## src/rtl/spram_rsp_fifo.sv

```systemverilog
// Two-entry response FIFO between the RAM read port and the response stream.
// Latency: a push is visible on out_valid the cycle after it is written.
// Backpressure: holds out_data stable while out_valid && !out_ready; the caller's credit check prevents overflow.
module spram_rsp_fifo #(
    parameter int DATA_WIDTH = 8
) (
    input  logic                  clk,
    input  logic                  rst_n,
    input  logic                  push,
    input  logic [DATA_WIDTH-1:0] push_data,
    output logic                  out_valid,
    input  logic                  out_ready,
    output logic [DATA_WIDTH-1:0] out_data,
    output logic [1:0]            count
);

    logic [DATA_WIDTH-1:0] mem [2];
    logic                  wr_ptr;
    logic                  rd_ptr;
    logic                  pop;

    assign out_valid = (count != 2'd0);
    assign out_data  = mem[rd_ptr];
    assign pop       = out_valid && out_ready;

    always_ff @(posedge clk or negedge rst_n) begin
        if (!rst_n) begin
            wr_ptr <= 1'b0;
            rd_ptr <= 1'b0;
            count  <= 2'd0;
        end else begin
            if (push) wr_ptr <= ~wr_ptr;
            if (pop)  rd_ptr <= ~rd_ptr;
            count <= count + {1'b0, push} - {1'b0, pop};
        end
    end

    // Storage needs no reset: contents are only observable once count says so.
    always_ff @(posedge clk) begin
        if (push) mem[wr_ptr] <= push_data;
    end

    assert property (@(posedge clk) disable iff (!rst_n) push |-> (count != 2'd2));

endmodule

```

## src/rtl/spram_access_ctrl.sv

```systemverilog
// Arbitrates a write and a read command stream onto one single-port RAM port.
// Latency: read granted in cycle N returns rsp_valid in N+2 at the earliest.
// Backpressure: at most 2 reads outstanding (FIFO + in flight); writes proceed regardless.
module spram_access_ctrl #(
    parameter int DATA_WIDTH = 8,
    parameter int RAM_DEPTH  = 1024,
    parameter int ADDR_WIDTH = $clog2(RAM_DEPTH)
) (
    input  logic                  clk,
    input  logic                  rst_n,
    input  logic                  wr_valid,
    output logic                  wr_ready,
    input  logic [ADDR_WIDTH-1:0] wr_addr,
    input  logic [DATA_WIDTH-1:0] wr_data,
    input  logic                  rd_valid,
    output logic                  rd_ready,
    input  logic [ADDR_WIDTH-1:0] rd_addr,
    output logic                  rsp_valid,
    input  logic                  rsp_ready,
    output logic [DATA_WIDTH-1:0] rsp_data,
    output logic                  ram_we,
    output logic [ADDR_WIDTH-1:0] ram_addr,
    output logic [DATA_WIDTH-1:0] ram_din,
    input  logic [DATA_WIDTH-1:0] ram_dout
);

    localparam logic GRANT_WR = 1'b0;
    localparam logic GRANT_RD = 1'b1;

    logic       last_grant;
    logic       inflight;
    logic [1:0] occ;
    logic       rsp_pop;
    logic [2:0] credit_used;
    logic       rd_eligible;
    logic       wr_gnt;
    logic       rd_gnt;

    // Counting the same-cycle pop lets a full-rate read stream run with rsp_ready high.
    assign rsp_pop     = rsp_valid && rsp_ready;
    assign credit_used = {1'b0, occ} + {2'b00, inflight} - {2'b00, rsp_pop};
    assign rd_eligible = rd_valid && (credit_used < 3'd2);

    always_comb begin
        wr_gnt = 1'b0;
        rd_gnt = 1'b0;
        if (rst_n) begin
            if (wr_valid && rd_eligible) begin
                if (last_grant == GRANT_RD) wr_gnt = 1'b1;
                else                        rd_gnt = 1'b1;
            end else begin
                wr_gnt = wr_valid;
                rd_gnt = rd_eligible;
            end
        end
    end

    assign wr_ready = wr_gnt;
    assign rd_ready = rd_gnt;
    assign ram_we   = wr_gnt;
    assign ram_addr = wr_gnt ? wr_addr : rd_addr;
    assign ram_din  = wr_data;

    always_ff @(posedge clk or negedge rst_n) begin
        if (!rst_n) begin
            last_grant <= GRANT_RD;
            inflight   <= 1'b0;
        end else begin
            // ram_dout after a write grant is write-through data and must not be pushed.
            inflight <= rd_gnt;
            if (wr_gnt)      last_grant <= GRANT_WR;
            else if (rd_gnt) last_grant <= GRANT_RD;
        end
    end

    spram_rsp_fifo #(
        .DATA_WIDTH (DATA_WIDTH)
    ) u_rsp_fifo (
        .clk       (clk),
        .rst_n     (rst_n),
        .push      (inflight),
        .push_data (ram_dout),
        .out_valid (rsp_valid),
        .out_ready (rsp_ready),
        .out_data  (rsp_data),
        .count     (occ)
    );

endmodule
```

## config.mk

```make
export PLATFORM = ihp-sg13g2
export DESIGN_NAME = spram_access_ctrl
export DESIGN_NICKNAME = d
export VERILOG_FILES = /design/src/rtl/spram_rsp_fifo.sv /design/src/rtl/spram_access_ctrl.sv
export SDC_FILE = /design/constraint.sdc
export NUM_CORES = 1
export LEC_CHECK = 0
export BUFFER_PORTS_ARGS = -buffer_cell sg13g2_buf_2
export CORE_UTILIZATION = 50
export CTS_BUF_LIST = sg13g2_buf_4
export DETAILED_ROUTE_END_ITERATION = 10
export PLACE_DENSITY = 0.94
export SYNTH_ARGS = -nofsm -noshare
export SYNTH_HDL_FRONTEND = slang
export SYNTH_SLANG_ARGS = --single-unit
```

## constraint.sdc

```tcl
create_clock -name clk -period 2.05 [get_ports clk]
set_clock_uncertainty 0.15 [all_clocks]
set_input_delay 0.205 -clock clk [delete_from_list [all_inputs] [get_ports clk]]
set_output_delay 0.205 -clock clk [all_outputs]
set_load 0.01 [all_outputs]
```

==> results_dict.tcl, run 1 <==
set metrics [dict create \
    vdd_ir_drop_max_mv 2.56 \
    metal2_length_um 2960 \
    num_tap_cells 0 \
    drive_gt1_share_pct 34.2 \
    global_route.overflow_total 0 \
    timing.final.setup_violations 0 \
    drv_fanout 0 \
    crit_type "flip-flop to output port" \
    leakagePower_nw 139 \
    final_antenna_net_count 0 \
    powerDensity_nw_per_um2 492 \
    timing.critical_path.to_type "output port" \
    die-height_um 108 \
    synthToLayoutAreaGrowth_pct 21.8 \
    syn_area_um2 2690 \
    die_area_um2 11700 \
    cts_hold_repair.buffers 0 \
    postCtsSetupBuffers 0 \
    worstPathBufferInverterCount 2 \
    layout_worst_path_cycle_share_pct 78.5 \
    remaining_drc_errors 0 \
    maxSlewViolCount 0 \
    slowest_cell_delay_on_critical_path_ps 250 \
    synthCells 152 \
    max_cap_viol_count 0 \
    synth_area_leader_cell "dfrbpq_1" \
    synth_warnings 1 \
    post_synth_main_area_contributors "dfrbpq_1, mux2_1, a22oi_1, nor4_2, nand3b_1" \
    timing_worst_slew_pin_value_ps 458 \
    initial_antenna_violation_count 0 \
    slew_headroom_pct 81.7 \
    start_util_pct 51.2 \
    setup_total_negative_slack_ps 0 \
    grt_setup_unrepaired "no" \
    wirelength_um 5300 \
    cts_htree_levels 2 \
    gpl.final_weighted_congestion 0.536 \
    boundaryPins 71 \
    drt-wirelength-per-cell_um 23.9 \
    tritoncts "built" \
    portBuffers 54 \
    timing.critical_path.required_ps 1690 \
    vias_in_the_first_global_route 1302 \
    critical_path.slowest_cell "buf_1" \
    grt_start_max_net_pins 9 \
    min-delay-path-class "input port to flip-flop" \
    placement_rows 19 \
    netlist.area_leader.share_pct 40.1 \
    numCtsBuffers 5 \
    hold_violations 0 \
    netlist-cell-type-count 27 \
    finish.instance_area_um2 3270 \
    worst-endpoint-arrival_ps 1250 \
    critical_path.cell_chain "nand2b_2, a21oi_2, buf_1, nor4_2, nand3b_1, buf_2" \
    cts.reportedPaths.clkPinSlew_ps 40 \
    grt_pass1_wl_um 8130 \
    clk_path_buf_depth 2 \
    cts_sinks 22 \
    highest_net_fanout_along_the_worst_path 8 \
    dpl-instance-area_um2 3190 \
    achievable-frequency_mhz 621 \
    antenna_cells_inserted 0 \
    global_route.usage.total_pct 6.15 \
    dieWidth_um 108 \
    overall_via_count_from_detail_route 1266 \
    drt-pass1-iter-count 4 \
    detailed_place_hpwl_um 4380 \
    status "finished clean" \
    clock-root-buffer "buf_4" \
    avgSynthCellArea_um2 17.7 \
    finalCriticalPeriod_ps 1610 \
    wl_metal3_um 2230 \
    number_of_drc_markers_after_the_initial_detailed_route_iteration 48 \
    clock_latency_ps 190 \
    yosys_register_bits 22 \
    wl_metal4_um 105 \
    critical_path.startpoint_type "flip-flop" \
    cells_resized_by_post_cts_repair 0 \
    vias_per_cell 5.70 \
    cell_type_group_with_the_largest_total_delay_on_the_critical_path "buffers and inverters" \
    coreArea_um2 5240 \
    fin_nets 263 \
    ys_seq_area_share_pct 40.1 \
]
-- layout by cell type (no fill, tap or decap) --
master	instances
buf_2	55
mux2_1	24
dfrbpq_1	22
a22oi_1	21
tiehi	16
inv_1	15
and2_1	13
buf_1	12
nor4_2	10
nand3b_1	10
buf_4	5
nand2_2	2
nor2b_1	2
xor2_1	2
nand2_1	2
or2_1	1
nand2b_2	1
a21oi_2	1
nand2b_1	1
or2_2	1
a21oi_1	1
nor2_2	1
nand4_1	1
o21ai_1	1
and4_1	1
xnor2_1	1
-- synthesized netlist by cell type --
master	n
mux2_1	24
dfrbpq_1	22
a22oi_1	21
and2_1	13
inv_1	13
buf_1	11
nand3b_1	10
nor4_2	10
buf_2	4
buf_4	2
buf_8	2
nand2_1	2
nand2_2	2
nor2b_1	2
xor2_1	2
a21oi_1	1
a21oi_2	1
and4_1	1
nand2b_1	1
nand2b_2	1
nand4_1	1
nor2_2	1
o21ai_1	1
or2_1	1
or2_2	1
tiehi	1
xnor2_1	1
-- area by class of cell --
class	instances	area, um^2
Timing Repair Buffer	67	586
Inverter	13	70.8
Fill cell	287	1970
Multi-Input combinational cell	97	1340
Sequential cell	22	1080
Tie cell	16	116
Clock inverter	2	10.9
Clock buffer	5	72.6
-- worst reg2reg max path, delay by kind of cell, from the launching register on --
kind,cells,stage delay [ps]
AND/OR/NAND/NOR,1,430
flip-flops,1,270
multiplexers,1,260
-- state kept, by name, indices dropped and copies added (netlist names) --
name	count
inflight	1
u_rsp_fifo.mem	16
last_grant	1
u_rsp_fifo.wr_ptr	1
u_rsp_fifo.rd_ptr	1
u_rsp_fifo.count	2
-- power breakdown --
group          switching, mW  internal [mW]  total [mW]
sequential            0.0731          0.833       0.906
combinational          0.217          0.305       0.522
clock                 0.0890         0.0926       0.182
total                  0.379           1.23        1.61
-- path summary, 6_finish.rpt --
path                                startpoint              endpoint  slack, ps  cells after the start
max in group asynchronous                rst_n              inflight       1470                      2
hold / removal                        rd_valid              inflight         40                      2
setup reg to reg                      inflight  u_rsp_fifo.mem[0][0]        830                      2
setup / recovery           u_rsp_fifo.count[0]           ram_addr[9]        440                      6
hold reg to reg              u_rsp_fifo.wr_ptr     u_rsp_fifo.wr_ptr        140                      1
min in group asynchronous                rst_n     u_rsp_fifo.wr_ptr        260                      2
-- through the flow --
step           hold WS, ps  util (%)  std cells  total power, mW  setup slack, ps
2_1_floorplan          118         -        167             1.25              929
3_5_place_dp           130      60.8        215             1.44              553
6_report              40.5      62.4        222             1.61              441
5_1_grt               33.7      62.4        222             1.69              338
4_1_cts               37.3      62.4        222             1.62              437
3_3_place_gp           128      60.8        215             1.42              590
-- logic make-up after synthesis --
kind of cell | Yosys count | share of synthesized area (%)
flip-flops | 22 | 40.1
multiplexers | 24 | 16.2
AND/OR/NAND/NOR | 46 | 22.2
other | 1 | 0.270
buffers and inverters | 32 | 9.80
AO/OA/AOI/OAI | 24 | 9.70
XOR/XNOR | 3 | 1.62
-- metal layers --
metal	track usage, %	part of all wire, %
Metal2	16.5	56
Metal3	9.05	42
Metal4	0.0407	2.0
Metal5	0	0
Note: power is estimated with default switching activity, not from simulation.
==> run 2, diff against run 1 <==
==> constraint.sdc (replaced) <==
create_clock -name clk -period 1.6 [get_ports clk]
set_clock_uncertainty 0.15 [all_clocks]
set_input_delay 0.16 -clock clk [delete_from_list [all_inputs] [get_ports clk]]
set_output_delay 0.16 -clock clk [all_outputs]
set_load 0.01 [all_outputs]
==> results_dict.tcl, run 2 (same netlist as run 1, synthesis figures left out) <==
set metrics [dict create \
    timing_worst_slew_pin_value_ps 236 \
    finalCriticalPeriod_ps 1490 \
    setup_slack_ps 113 \
    powerDensity_nw_per_um2 627 \
    hold_violations 0 \
    setup_total_negative_slack_ps 0 \
    clock_latency_ps 190 \
    fin_nets 265 \
    achievable-frequency_mhz 673 \
    final_antenna_net_count 0 \
    portBuffers 54 \
    n_fill_cell 257 \
    grt_setup_unrepaired "no" \
    design_power_total_mw 2.07 \
    start_util_pct 51.2 \
    clock-root-buffer "buf_4" \
    cts_sinks 22 \
    vias_per_cell 5.61 \
    leakagePower_nw 144 \
    reg.largest.list "u_rsp_fifo.mem (16), u_rsp_fifo.count (2)" \
    path_depth_of_the_worst_reg2reg_path 3 \
    crit_path_start "u_rsp_fifo.count[0]" \
    die_area_um2 11700 \
    clk_path_buf_depth 2 \
    remaining_drc_errors 0 \
    numCtsBuffers 5 \
    r2r_end "u_rsp_fifo.mem[0][3]" \
    initial_antenna_violation_count 0 \
    vias_in_the_first_global_route 1340 \
    cts.reportedPaths.clkPinSlew_ps 40 \
    multi_input_area_um2 1340 \
    status "finished clean" \
    boundaryPins 71 \
    drt-wirelength-per-cell_um 24.1 \
    postCtsSetupBuffers 0 \
    gpl.final_weighted_congestion 0.539 \
    regMostFlops "u_rsp_fifo.mem" \
    overall_via_count_from_detail_route 1257 \
    tritoncts "built" \
    dpl-instance-area_um2 3200 \
    global_route.usage.total_pct 6.45 \
    vdd_ir_drop_max_mv 1.79 \
    placement_rows 19 \
    coreArea_um2 5240 \
    regArea_um2 1080 \
    maxSlewViolCount 0 \
    timing.final.setup_violations 0 \
    critical_path.startpoint_type "flip-flop" \
    cts_htree_levels 2 \
    crit_type "flip-flop to output port" \
    timing.critical_path.to_type "output port" \
    finish.instance_area_um2 3300 \
    slew_headroom_pct 90.6 \
    setup.reg_to_reg.worst_slack_ps 420 \
    wirelength_um 5400 \
    die-height_um 108 \
    grt_pass1_wl_um 8450 \
    drv_fanout 0 \
    synthToLayoutAreaGrowth_pct 23.0 \
    drt-pass1-iter-count 4 \
    preCtsSetupSlack_ps 248 \
    min-delay-path-class "input port to flip-flop" \
    detailed_place_hpwl_um 4520 \
    global_route.overflow_total 0 \
    cp-endpoint "ram_addr[3]" \
    drive_gt1_share_pct 34.8 \
    num_tap_cells 0 \
    worst-endpoint-arrival_ps 1180 \
    number_of_drc_markers_after_the_initial_detailed_route_iteration 52 \
    grt_start_max_net_pins 9 \
    layout_worst_path_cycle_share_pct 92.9 \
    max_cap_viol_count 0 \
    placedCellCount 216 \
    dieWidth_um 108 \
    timing.critical_path.required_ps 1290 \
    layout_common_cells "buf_2, mux2_1, dfrbpq_1" \
    worstReg2RegStart "inflight" \
    highest_net_fanout_along_the_worst_path 8 \
    antenna_cells_inserted 0 \
    final_cell_count_no_fill 224 \
    layout_commonest_cell "buf_2" \
    largest_reg_flops 16 \
]
[run 2: changes by cell type in the layout (fill, tap and decap cells not counted), sizes merged]
cell,change
dlygate4sd3,+1
buf,+1
[run 2: worst min path at each step]
| stage | startpoint | to | depth (start not counted) |
|---|---|---|---|
| 2_1_floorplan | rst_n | inflight | 0 |
| 3_3_place_gp | u_rsp_fifo.wr_ptr | u_rsp_fifo.wr_ptr | 1 |
| 3_5_place_dp | u_rsp_fifo.wr_ptr | u_rsp_fifo.wr_ptr | 1 |
| 4_1_cts | ram_dout[5] | u_rsp_fifo.mem[0][5] | 2 |
| 5_1_grt | ram_dout[5] | u_rsp_fifo.mem[0][5] | 2 |
| 6_report | ram_dout[5] | u_rsp_fifo.mem[0][5] | 2 |
[run 2: routing by layer]
metal | global-route usage [%] | vias to the layer above | wire length (um)
Metal2 | 17.2 | 546 | 3010
Metal5 | 0 | - | 8
Metal3 | 9.59 | 25 | 2320
Metal1 | - | 682 | -
Metal4 | 0.0407 | 4 | 66
[run 2: worst max-delay path, cell delays in order (launching register included)]
cell	delay [ps]
dfrbpq_1	200
nand2b_2	130
a21oi_2	190
buf_2	180
nor4_2	60
nand3b_1	120
buf_2	110
[run 2: final cells by class]
type	instances	share of cell area (%)
repair buffers	69	18.7
multi-input cells	97	40.5
clock inverters	2	0.329
inverters	13	2.14
clock buffers	5	2.20
flip-flops and latches	22	32.6
tie cells	16	3.51
[run 2: per-stage QoR]
step	utilization (%)	hold WS, ps
after floorplan	-	107
after global placement	61.0	129
after detailed placement	61.0	135
after CTS	62.9	13.2
after global routing	63.1	5.87
final	63.1	18.1
[run 2: report_power, final]
part	switching, mW	total (mW)	internal, mW
Combinational	0.284	0.679	0.395
Clock	0.115	0.234	0.119
Sequential	0.0928	1.16	1.07
[run 2: repair_timing]
item	4_1_cts	5_1_grt
setup endpoints to repair	0	7
resized for setup	0	3
hold buffers	1	0
endpoints found under the hold margin	1	0
==> run 3, diff against run 2 <==
--- a/config.mk
+++ b/config.mk
@@ -6,10 +6,10 @@
 export NUM_CORES = 1
 export LEC_CHECK = 0
 export BUFFER_PORTS_ARGS = -buffer_cell sg13g2_buf_2
-export CORE_UTILIZATION = 50
+export CORE_UTILIZATION = 45
 export CTS_BUF_LIST = sg13g2_buf_4
 export DETAILED_ROUTE_END_ITERATION = 10
-export PLACE_DENSITY = 0.94
+export PLACE_DENSITY = 0.87
 export SYNTH_ARGS = -nofsm -noshare
 export SYNTH_HDL_FRONTEND = slang
 export SYNTH_SLANG_ARGS = --single-unit
==> results_dict.tcl, run 3 (same netlist as run 1, synthesis figures left out) <==
set metrics [dict create \
    setup.reg_to_reg.worst_slack_ps 500 \
    cts_htree_levels 2 \
    start_util_pct 46.3 \
    critical_path.startpoint_type "flip-flop" \
    gpl.final_weighted_congestion 0.568 \
    portBuffers 54 \
    number_of_drc_markers_after_the_initial_detailed_route_iteration 32 \
    finalCriticalPeriod_ps 1470 \
    powerDensity_nw_per_um2 627 \
    die-height_um 112 \
    timing.critical_path.required_ps 1290 \
    setup_total_negative_slack_ps 0 \
    numCtsBuffers 5 \
    timing_worst_slew_pin_value_ps 234 \
    cts.reportedPaths.clkPinSlew_ps 40 \
    status "finished clean" \
    grt_pass1_wl_um 8650 \
    worst-endpoint-arrival_ps 1160 \
    overall_via_count_from_detail_route 1261 \
    hold_violations 0 \
    hold_depth 3 \
    cts_sinks 22 \
    leakagePower_nw 174 \
    path_depth_of_the_worst_reg2reg_path 4 \
    hp-start "rsp_ready" \
    worst_hold_slack_ps 20.5 \
    layout_common_cells "buf_2, mux2_1, dfrbpq_1" \
    worstReg2RegStart "u_rsp_fifo.count[0]" \
    r2r_end "inflight" \
    boundaryPins 71 \
    largest_reg_flops 16 \
    reg.largest.list "u_rsp_fifo.mem (16), u_rsp_fifo.count (2)" \
    tritoncts "built" \
    coreArea_um2 5810 \
    global_route.overflow_total 0 \
    final_antenna_net_count 0 \
    wirelength_um 5370 \
    regMostFlops "u_rsp_fifo.mem" \
    clock_latency_ps 190 \
    remaining_drc_errors 0 \
    antenna_cells_inserted 0 \
    slew_headroom_pct 90.7 \
    clock-root-buffer "buf_4" \
    drt-wirelength-per-cell_um 23.8 \
    vias_per_cell 5.60 \
    achievable-frequency_mhz 680 \
    vdd_ir_drop_max_mv 1.57 \
    timing.critical_path.to_type "output port" \
    n_fill_cell 330 \
    detailed_place_hpwl_um 4370 \
    design_power_total_mw 2.07 \
    clk_path_buf_depth 2 \
    min-delay-path-class "input port to flip-flop" \
    die_area_um2 12600 \
    max_cap_viol_count 0 \
    drv_fanout 0 \
    synthToLayoutAreaGrowth_pct 23.0 \
    layout_worst_path_cycle_share_pct 91.9 \
    num_tap_cells 0 \
    vias_in_the_first_global_route 1370 \
    fin_nets 266 \
    global_route.usage.total_pct 6.20 \
    initial_antenna_violation_count 0 \
    timing.final.setup_violations 0 \
    grt_start_max_net_pins 9 \
    placement_rows 20 \
    postCtsSetupBuffers 0 \
    maxSlewViolCount 0 \
    min_to "u_rsp_fifo.rd_ptr" \
    drive_gt1_share_pct 33.8 \
    crit_path_start "u_rsp_fifo.count[0]" \
    drt-pass1-iter-count 4 \
    grt_setup_unrepaired "no" \
    layout_commonest_cell "buf_2" \
    dieWidth_um 112 \
    crit_type "flip-flop to output port" \
    highest_net_fanout_along_the_worst_path 8 \
]
-- run 3: changes by cell type in the layout (fill, tap and decap cells not counted), sizes merged --
cell  before  now
buf       73   74
-- run 3: layout make-up --
class                   instances  area, um^2  area share (%)
clock inverters                 2        10.9           0.330
clock buffers                   5        72.6            2.20
inverters                      13        70.8            2.14
repair buffers                 70         617            18.7
tie cells                      16         116            3.52
flip-flops and latches         22        1080            32.6
multi-input cells              97        1340            40.5
-- run 3: worst max path at each step --
stage,to,slack [ps],depth (start not counted)
after CTS,ram_addr[9],70,6
final,ram_addr[4],130,6
after global placement,ram_addr[8],320,6
after global routing,ram_addr[4],10,6
after floorplan,wr_ready,530,5
after detailed placement,ram_addr[9],290,6
-- run 3: worst max-delay path: stages (launching register included) --
cell and delay, ps:
dfrbpq_1 200, nand2b_2 130, a21oi_2 170, buf_1 190, nor4_2 60, nand3b_1 120
buf_2 110
-- run 3: power breakdown --
part	switching, mW	total [mW]	internal (mW)
clock network	0.118	0.237	0.119
logic	0.294	0.688	0.394
registers	0.0803	1.15	1.07
-- run 3: stage by stage --
stage / cells / util [%] / setup slack (ps) / cell area, um^2
after detailed placement: 217 / 55.1 / 289 / 3200
after CTS: 225 / 56.8 / 74.5 / 3300
after floorplan: 167 / - / 532 / 2790
after global placement: 217 / 55.1 / 324 / 3200
after global routing: 225 / 56.9 / 14.7 / 3300
final: 225 / 56.9 / 129 / 3300
-- run 3: per-layer routing --
metal,wire length (um),up-vias,GRT usage [%],share of wire [%]
Metal1,-,679,-,-
Metal2,2760,574,15.6,51
Metal3,2590,8,9.91,48
Metal4,19,0,0,0.35
Metal5,0,-,0,0
-- run 3: what timing repair did --
action	CTS	global route
hold buffers	1	0
hold endpoints to repair	1	0
endpoints found under the setup margin	0	4
resized for setup	0	1
